===== src/rtl/eab_arbiter.sv =====
// Two-port round-robin arbiter in front of an EAB with a registered address and a registered output.
// Read responses are tracked by a two-stage {valid, port} pipeline that matches the RAM read latency.
module eab_arbiter #(
    parameter int WIDTH      = 32,
    parameter int ADDR_WIDTH = 8
) (
    input  logic                  clk,
    input  logic                  rst,

    input  logic                  p0_valid,
    output logic                  p0_ready,
    input  logic                  p0_we,
    input  logic [ADDR_WIDTH-1:0] p0_addr,
    input  logic [WIDTH-1:0]      p0_wdata,
    output logic                  p0_rvalid,
    output logic [WIDTH-1:0]      p0_rdata,

    input  logic                  p1_valid,
    output logic                  p1_ready,
    input  logic                  p1_we,
    input  logic [ADDR_WIDTH-1:0] p1_addr,
    input  logic [WIDTH-1:0]      p1_wdata,
    output logic                  p1_rvalid,
    output logic [WIDTH-1:0]      p1_rdata,

    output logic                  ram_we,
    output logic [ADDR_WIDTH-1:0] ram_address,
    output logic [WIDTH-1:0]      ram_data,
    input  logic [WIDTH-1:0]      ram_q
);

    logic                  rr;
    logic                  grant0;
    logic                  grant1;
    logic [ADDR_WIDTH-1:0] addr_hold;
    logic [WIDTH-1:0]      data_hold;
    logic                  s1_valid;
    logic                  s1_port;
    logic                  s2_valid;
    logic                  s2_port;

    // rr names the port that wins when both are valid.
    always_comb begin
        grant0 = 1'b0;
        grant1 = 1'b0;
        if (!rst) begin
            if (p0_valid && (!p1_valid || !rr)) begin
                grant0 = 1'b1;
            end else if (p1_valid) begin
                grant1 = 1'b1;
            end
        end
    end

    assign p0_ready = grant0;
    assign p1_ready = grant1;

    // Idle cycles keep presenting the last granted address/data to the EAB.
    always_comb begin
        ram_we      = 1'b0;
        ram_address = addr_hold;
        ram_data    = data_hold;
        if (rst) begin
            ram_address = '0;
            ram_data    = '0;
        end else if (grant0) begin
            ram_we      = p0_we;
            ram_address = p0_addr;
            ram_data    = p0_wdata;
        end else if (grant1) begin
            ram_we      = p1_we;
            ram_address = p1_addr;
            ram_data    = p1_wdata;
        end
    end

    always_ff @(posedge clk) begin
        if (rst) begin
            rr        <= 1'b0;
            addr_hold <= '0;
            data_hold <= '0;
            s1_valid  <= 1'b0;
            s1_port   <= 1'b0;
            s2_valid  <= 1'b0;
            s2_port   <= 1'b0;
        end else begin
            if (grant0 || grant1) begin
                rr        <= grant0;
                addr_hold <= ram_address;
                data_hold <= ram_data;
            end
            s1_valid <= (grant0 && !p0_we) || (grant1 && !p1_we);
            s1_port  <= grant1;
            s2_valid <= s1_valid;
            s2_port  <= s1_port;
        end
    end

    assign p0_rvalid = !rst && s2_valid && !s2_port;
    assign p1_rvalid = !rst && s2_valid && s2_port;
    assign p0_rdata  = p0_rvalid ? ram_q : '0;
    assign p1_rdata  = p1_rvalid ? ram_q : '0;

endmodule


===== config.mk =====
export PLATFORM = asap7
export DESIGN_NAME = eab_arbiter
export DESIGN_NICKNAME = d
export VERILOG_FILES = /design/src/rtl/eab_arbiter.sv
export SDC_FILE = /design/constraint.sdc
export NUM_CORES = 1
export LEC_CHECK = 0
export BUFFER_PORTS_ARGS = -buffer_cell BUFx2_ASAP7_75t_R
export CORE_AREA = 1 1 11.8 12
export CORNER = TC
export CTS_BUF_LIST = BUFx4_ASAP7_75t_R
export DETAILED_ROUTE_END_ITERATION = 7
export DIE_AREA = 0 0 12.8 13
export PLACE_DENSITY = 0.68
export SYNTH_ARGS = -nofsm -noshare
export SYNTH_HDL_FRONTEND = slang
export SYNTH_SLANG_ARGS = --single-unit
export TNS_END_PERCENT = 50

===== constraint.sdc =====
# times in ps, capacitances in fF
create_clock -name clk -period 610 [get_ports clk]
set_input_delay 122 -clock clk [delete_from_list [all_inputs] [get_ports clk]]
set_output_delay 122 -clock clk [all_outputs]
set_load 3 [all_outputs]

==> impl_metrics.yaml, run 1 <==
critical_path:
  cp_num_buf_inv: 3
  cp_data_arrival_time_ps: 392
  slowest_stage: "OA211x2"
  endpoint_kind: "output port"
  crit_fanout: 78
  critPathRequiredTime_ps: 488
  start_kind: "input pin"
  cpMostUsedCell: "BUFx2"
  critPathMaxStageDelay_ps: 91
  path_delay_family: "compound AO/OA/AOI/OAI gates"
  path_class: "input pin to output port"
  path_cells: "BUFx2, INVx4, OA211x2, AO221x2, BUFx2"
detailed_routing:
  vias: 3791
  drc: 0
  dr.pass1.iters: 5
  drtIter0Drc: 220
  antenna_left: 0
  vias_per_cell: 6.69
  post_drt_wl_per_cell_um: 1.91
  wl_um: 1090
die:
  core_um2: 116
  ios: 227
  die_w_um: 12.8
  dieHeight_um: 13
  die_area_um2: 166
  rows: 40
  floorplan.initialDensity_pct: 33.4
clocking:
  ctsRootBufferMaster: "BUFx4"
  postCtsSetupBuffers: 0
  cts_tree: "done"
  cts_sinks: 45
  hold_buffers: 0
  clk_pin_slew_ps: 25
  clock_latency_ps: 56
  cts-htree-levels: 2
  post_cts_resized: 0
  clk_path_buf_depth: 2
  numCtsBuffers: 5
global_routing:
  use_m2_pct: 16.3
  grtUsagem3_pct: 13.0
  grt_overflow: 0
  grt_pass1_vias: 3508
  m4_usage_pct: 3.35
  grt_first_pass_wirelength_um: 1630
  grt.busiest_layer: "M2"
  track_usage_pct: 7.39
  grt_max_degree: 79
finish:
  antenna_cells: 0
  final_area_um2: 56.0
  drive_gt1_share_pct: 70.4
  nets: 604
  utilization_pct: 48.2
  area_growth_pct: 44.5
  fillers: 588
timing:
  slew_headroom_pct: 18.7
  min_period_ps: 514
  finClkSkew_ps: 2.13
  fmax_mhz: 1950
  rsz0062_at_grt: "false"
  setup_violations: 0
  setup_ws_ps: 96.2
  worst_slew_pin_slew_ps: 260
  tns_ps: 0
  period_share_pct: 84.2
  hold_viol: 0
  maxSlewViolCount: 0
placement:
  io_buffer_count: 226
  place_hpwl_um: 873
  place_congestion: 0.561
  pre_cts_slack_ps: 116
  placed_area_um2: 55.2
synth:
  yosysMostFrequentCell: "AND2x2"
  synth-seq-area-share_pct: 33.9
  yosys.area.top_type: "DFFHQNx1"
  ys_ff_latch: 45
  synth_area_leaders: "DFFHQNx1 (34%), AO221x1 (16%), AO221x2 (15%)"
  avgSynthCellArea_um2: 0.140
  synthCells: 276
  yosysTopAreaCellShare_pct: 33.9
  synthFlopType: "DFFHQNx1"
  synth_common_cells: "AND2x2 (64), DFFHQNx1 (45), AO221x1 (43), NOR2x1 (43), AO221x2 (37)"
  syn-cell-area_um2: 38.8
  synth_warnings: 1
  async_flop_share_pct: 0
  syn-num-nets: 394
  ys_types: 17
hold_path:
  hp-class: "flip-flop to flip-flop"
pwr:
  p_per_area_nw_per_um2: 3580
  finalPower_mw: 0.200
  vdd_ir_drop_max_mv: 1.68
  p_leak_nw: 52.9
outcome:
  status: "completed"
run:
  maxCapViolations: 0
==> report_power, final <==
part / switching (mW) / internal, mW
sequential: 0.00292 / 0.0950
combinational: 0.0267 / 0.0294
clock: 0.0294 / 0.0170
total: 0.0590 / 0.141
==> registers in the layout, summed over array words and instances (netlist names) <==
register   cells
data_hold     32
addr_hold      8
rr             1
s1_port        1
s1_valid       1
s2_port        1
s2_valid       1
==> final timing paths <==
path	cells after the start	startpoint	slack, ps	endpoint
max reg2reg	3	rr	323	addr_hold[7]
min reg2reg	1	s1_valid	48	s2_valid
min	1	s1_valid	48	s2_valid
max	5	rst	96	ram_data[6]
==> stage by stage <==
step	hold WS, ps	instances
2_1_floorplan	47.7	276
3_3_place_gp	48.9	559
3_5_place_dp	49.1	559
4_1_cts	48.7	567
5_1_grt	49.1	567
6_report	48.4	567
==> kinds of logic after synthesis <==
logic type	share of synthesized area (%)
buf+inv	7.90
compound gates	32.7
flops	33.9
simple gates	25.5
==> layer usage <==
layer / part of all wire, % / routed length [µm]
M7: 0 / 0
M6: 0 / 0
M3: 40 / 438
M4: 16 / 176
M2: 34 / 370
M5: 9.2 / 100
==> area by class of cell <==
| cell class | instances | area, µm² | area share, % |
|---|---|---|---|
| clock buffers | 5 | 0.510 | 0.911 |
| clock inverters | 3 | 0.233 | 0.417 |
| inverters | 6 | 0.306 | 0.547 |
| multi-input cells | 197 | 22.6 | 40.3 |
| flip-flops and latches | 45 | 13.1 | 23.4 |
| well taps | 80 | 2.33 | 4.17 |
| repair buffers | 231 | 16.9 | 30.2 |
==> placed cells by master, fill, tap and decap left out, drive strengths merged, types with 2 or more instances in the layout <==
cell / Yosys / routed
AND3: 4 / 4
AND2: 64 / 64
DFFHQN: 45 / 45
INV: 6 / 9
AO22: 2 / 2
BUF: 28 / 236
AO221: 80 / 80
NOR2: 43 / 43
Power figures use the tool's default switching activity.
==> run 2: changes to the inputs <==
--- a/config.mk
+++ b/config.mk
@@ -5,13 +5,13 @@
 export SDC_FILE = /design/constraint.sdc
 export NUM_CORES = 1
 export LEC_CHECK = 0
+export ABC_AREA = 1
 export BUFFER_PORTS_ARGS = -buffer_cell BUFx2_ASAP7_75t_R
-export CORE_AREA = 1 1 11.8 12
+export CORE_AREA = 1 1 14.3 14.5
 export CORNER = TC
 export CTS_BUF_LIST = BUFx4_ASAP7_75t_R
 export DETAILED_ROUTE_END_ITERATION = 7
-export DIE_AREA = 0 0 12.8 13
-export PLACE_DENSITY = 0.68
+export DIE_AREA = 0 0 15.3 15.5
 export SYNTH_ARGS = -nofsm -noshare
 export SYNTH_HDL_FRONTEND = slang
 export SYNTH_SLANG_ARGS = --single-unit
==> constraint.sdc (replaced) <==
# times in ps, capacitances in fF
create_clock -name clk -period 450 [get_ports clk]
set_input_delay 90 -clock clk [delete_from_list [all_inputs] [get_ports clk]]
set_output_delay 90 -clock clk [all_outputs]
set_load 3 [all_outputs]
==> impl_metrics.yaml, run 2 <==
outcome:
  status: "completed"
finish:
  seq_area_um2: 13.1
  area_growth_pct: 31.0
  largest_reg_flops: 32
  multi_input_area_um2: 36.3
  reg_top3: "data_hold: 32 flops, addr_hold: 8 flops"
  drive_gt1_share_pct: 42.4
  final_cell_count_no_fill: 836
  largest-register: "data_hold"
  final_cell_mix: "BUFx2 (225), INVx1 (127), AOI21x1 (81)"
  antenna_cells: 0
  layout_commonest_cell: "BUFx2"
  fillers: 924
  nets: 855
critical_path:
  slowest_stage: "DFFHQNx1"
  r2r_cells: 6
  start_kind: "flip-flop"
  r2r-end: "data_hold[23]"
  cp_data_arrival_time_ps: 324
  crit_path_end: "ram_data[24]"
  critPathRequiredTime_ps: 360
  path_cells: "INVx1, AOI21x1, BUFx3, NOR3x1, NOR2x1, AOI21x1, BUFx2"
  cpMostUsedCell: "AOI21x1"
  path_class: "flip-flop to output port"
  crit_start: "rr"
  crit_fanout: 20
  endpoint_kind: "output port"
  r2r_start: "rr"
  regToRegSetupSlack_ps: 209
  critPathMaxStageDelay_ps: 63
synth:
  synth-seq-area-share_pct: 22.4
  syn-cell-area_um2: 58.6
  synth_common_cells: "INVx1 (127), AOI21x1 (81), NOR3x1 (80), AND2x2 (65)"
  ys_ff_latch: 45
  yosys.area.top_type: "DFFHQNx1"
  yosysTopAreaCellShare_pct: 22.4
  yosysMostFrequentCell: "INVx1"
  ys_types: 17
  syn-num-nets: 648
  synthFlopType: "DFFHQNx1"
  async_flop_share_pct: 0
  synth_warnings: 1
  synth_area_leaders: "DFFHQNx1 (22%), NOR3x1 (22%), AOI21x1 (16%)"
  synthCells: 530
  avgSynthCellArea_um2: 0.110
placement:
  place_congestion: 0.525
  place_hpwl_um: 1130
  io_buffer_count: 226
  dp.cells: 828
clocking:
  cts_tree: "done"
  clk_path_buf_depth: 2
  ctsRootBufferMaster: "BUFx4"
  numCtsBuffers: 5
  post_cts_resized: 0
  cts_sinks: 45
  hold_buffers: 0
  clk_pin_slew_ps: 26
  cts-htree-levels: 2
  clock_latency_ps: 58
  postCtsSetupBuffers: 0
global_routing:
  grt_pass1_vias: 4771
  grt_overflow: 0
  track_usage_pct: 6.96
  grt_first_pass_wirelength_um: 2180
  grt_max_degree: 55
detailed_routing:
  vias_per_cell: 5.51
  drc: 0
  vias: 4605
  wl_m2_um: 499
  drtIter0Drc: 64
  wl_um: 1350
  m3WireLength_um: 570
  antenna_left: 0
  dr.pass1.iters: 4
  post_drt_wl_per_cell_um: 1.62
  wl_m4_um: 203
timing:
  worst_slew_pin_slew_ps: 166
  min_period_ps: 414
  setup_violations: 0
  whs_ps: 48.8
  finClkSkew_ps: 3.78
  hold_viol: 0
  slew_headroom_pct: 48.2
  maxSlewViolCount: 0
  rsz0062_at_grt: "false"
  period_share_pct: 92.1
  tns_ps: 0
  fmax_mhz: 2410
pwr:
  vdd_ir_drop_max_mv: 1.44
  p_per_area_nw_per_um2: 3980
  finalPower_mw: 0.305
  p_leak_nw: 66.7
die:
  die_w_um: 15.3
  die_area_um2: 237
  ios: 227
  core_um2: 175
  rows: 49
  floorplan.initialDensity_pct: 33.5
  dieHeight_um: 15.5
run:
  maxCapViolations: 0
hold_path:
  hp-class: "flip-flop to flip-flop"
-- run 2: changes by cell type after synthesis, moves of 37 or more --
cell and change:
NAND2x1 +39, AO221x2 -37, INVx1 +122, NOR3x1 +80, AO221x1 -43, AOI21x1 +81
-- run 2: cell families after synthesis --
logic type	after synthesis	synth area share [%]
AND/OR/NAND/NOR	233	44.9
AO/OA/AOI/OAI	86	17.1
flip-flops	45	22.4
buffers and inverters	166	15.6
-- run 2: cell type report --
type | instances | area share, %
clock buffer | 6 | 0.799
sequential | 45 | 17.1
multi-input combinational | 319 | 47.3
clock inverter | 2 | 0.152
inverter | 128 | 7.34
tap | 98 | 3.73
timing repair buffer | 238 | 23.5
-- run 2: report_power, final --
| group | total [mW] | internal (mW) | switching (mW) |
|---|---|---|---|
| logic | 0.113 | 0.0435 | 0.0691 |
| clock network | 0.0634 | 0.0253 | 0.0381 |
| registers | 0.129 | 0.127 | 0.00205 |
| total | 0.305 | 0.196 | 0.109 |
-- run 2: worst min-delay path by stage --
stage               endpoint  slack (ps)      from  cells past startpoint
floorplan            s2_port          49   s1_port                      1
global placement     s2_port          49   s1_port                      1
detailed placement  s2_valid          49  s1_valid                      1
CTS                 s2_valid          49  s1_valid                      1
global route        s2_valid          51  s1_valid                      1
finish              s2_valid          49  s1_valid                      1
-- run 2: metal layers --
layer	vias up	part of all wire [%]	global-route usage [%]
M4	81	15	3.55
M3	262	42	12.9
M7	-	0	0
M6	0	0	0
M2	2255	37	15.1
M5	0	5.7	2.68
M1	2007	-	-
-- run 2: worst max-delay path, delay by kind of cell, from the launching register on --
family | cells | cell delay [ps]
buffers and inverters | 3 | 102
DFF | 1 | 63
AOI/OAI and AO/OA | 2 | 35
and+or+nand+nor | 2 | 51
-- run 2: through the flow --
step	utilization [%]	worst slack (ps)	area (µm²)
final	43.8	35.8	76.7
after global routing	43.8	23.1	76.7
after CTS	43.8	39.3	76.7
after detailed placement	43.4	62.4	75.9
after global placement	43.4	65.4	75.9
after floorplan	-	122	58.6
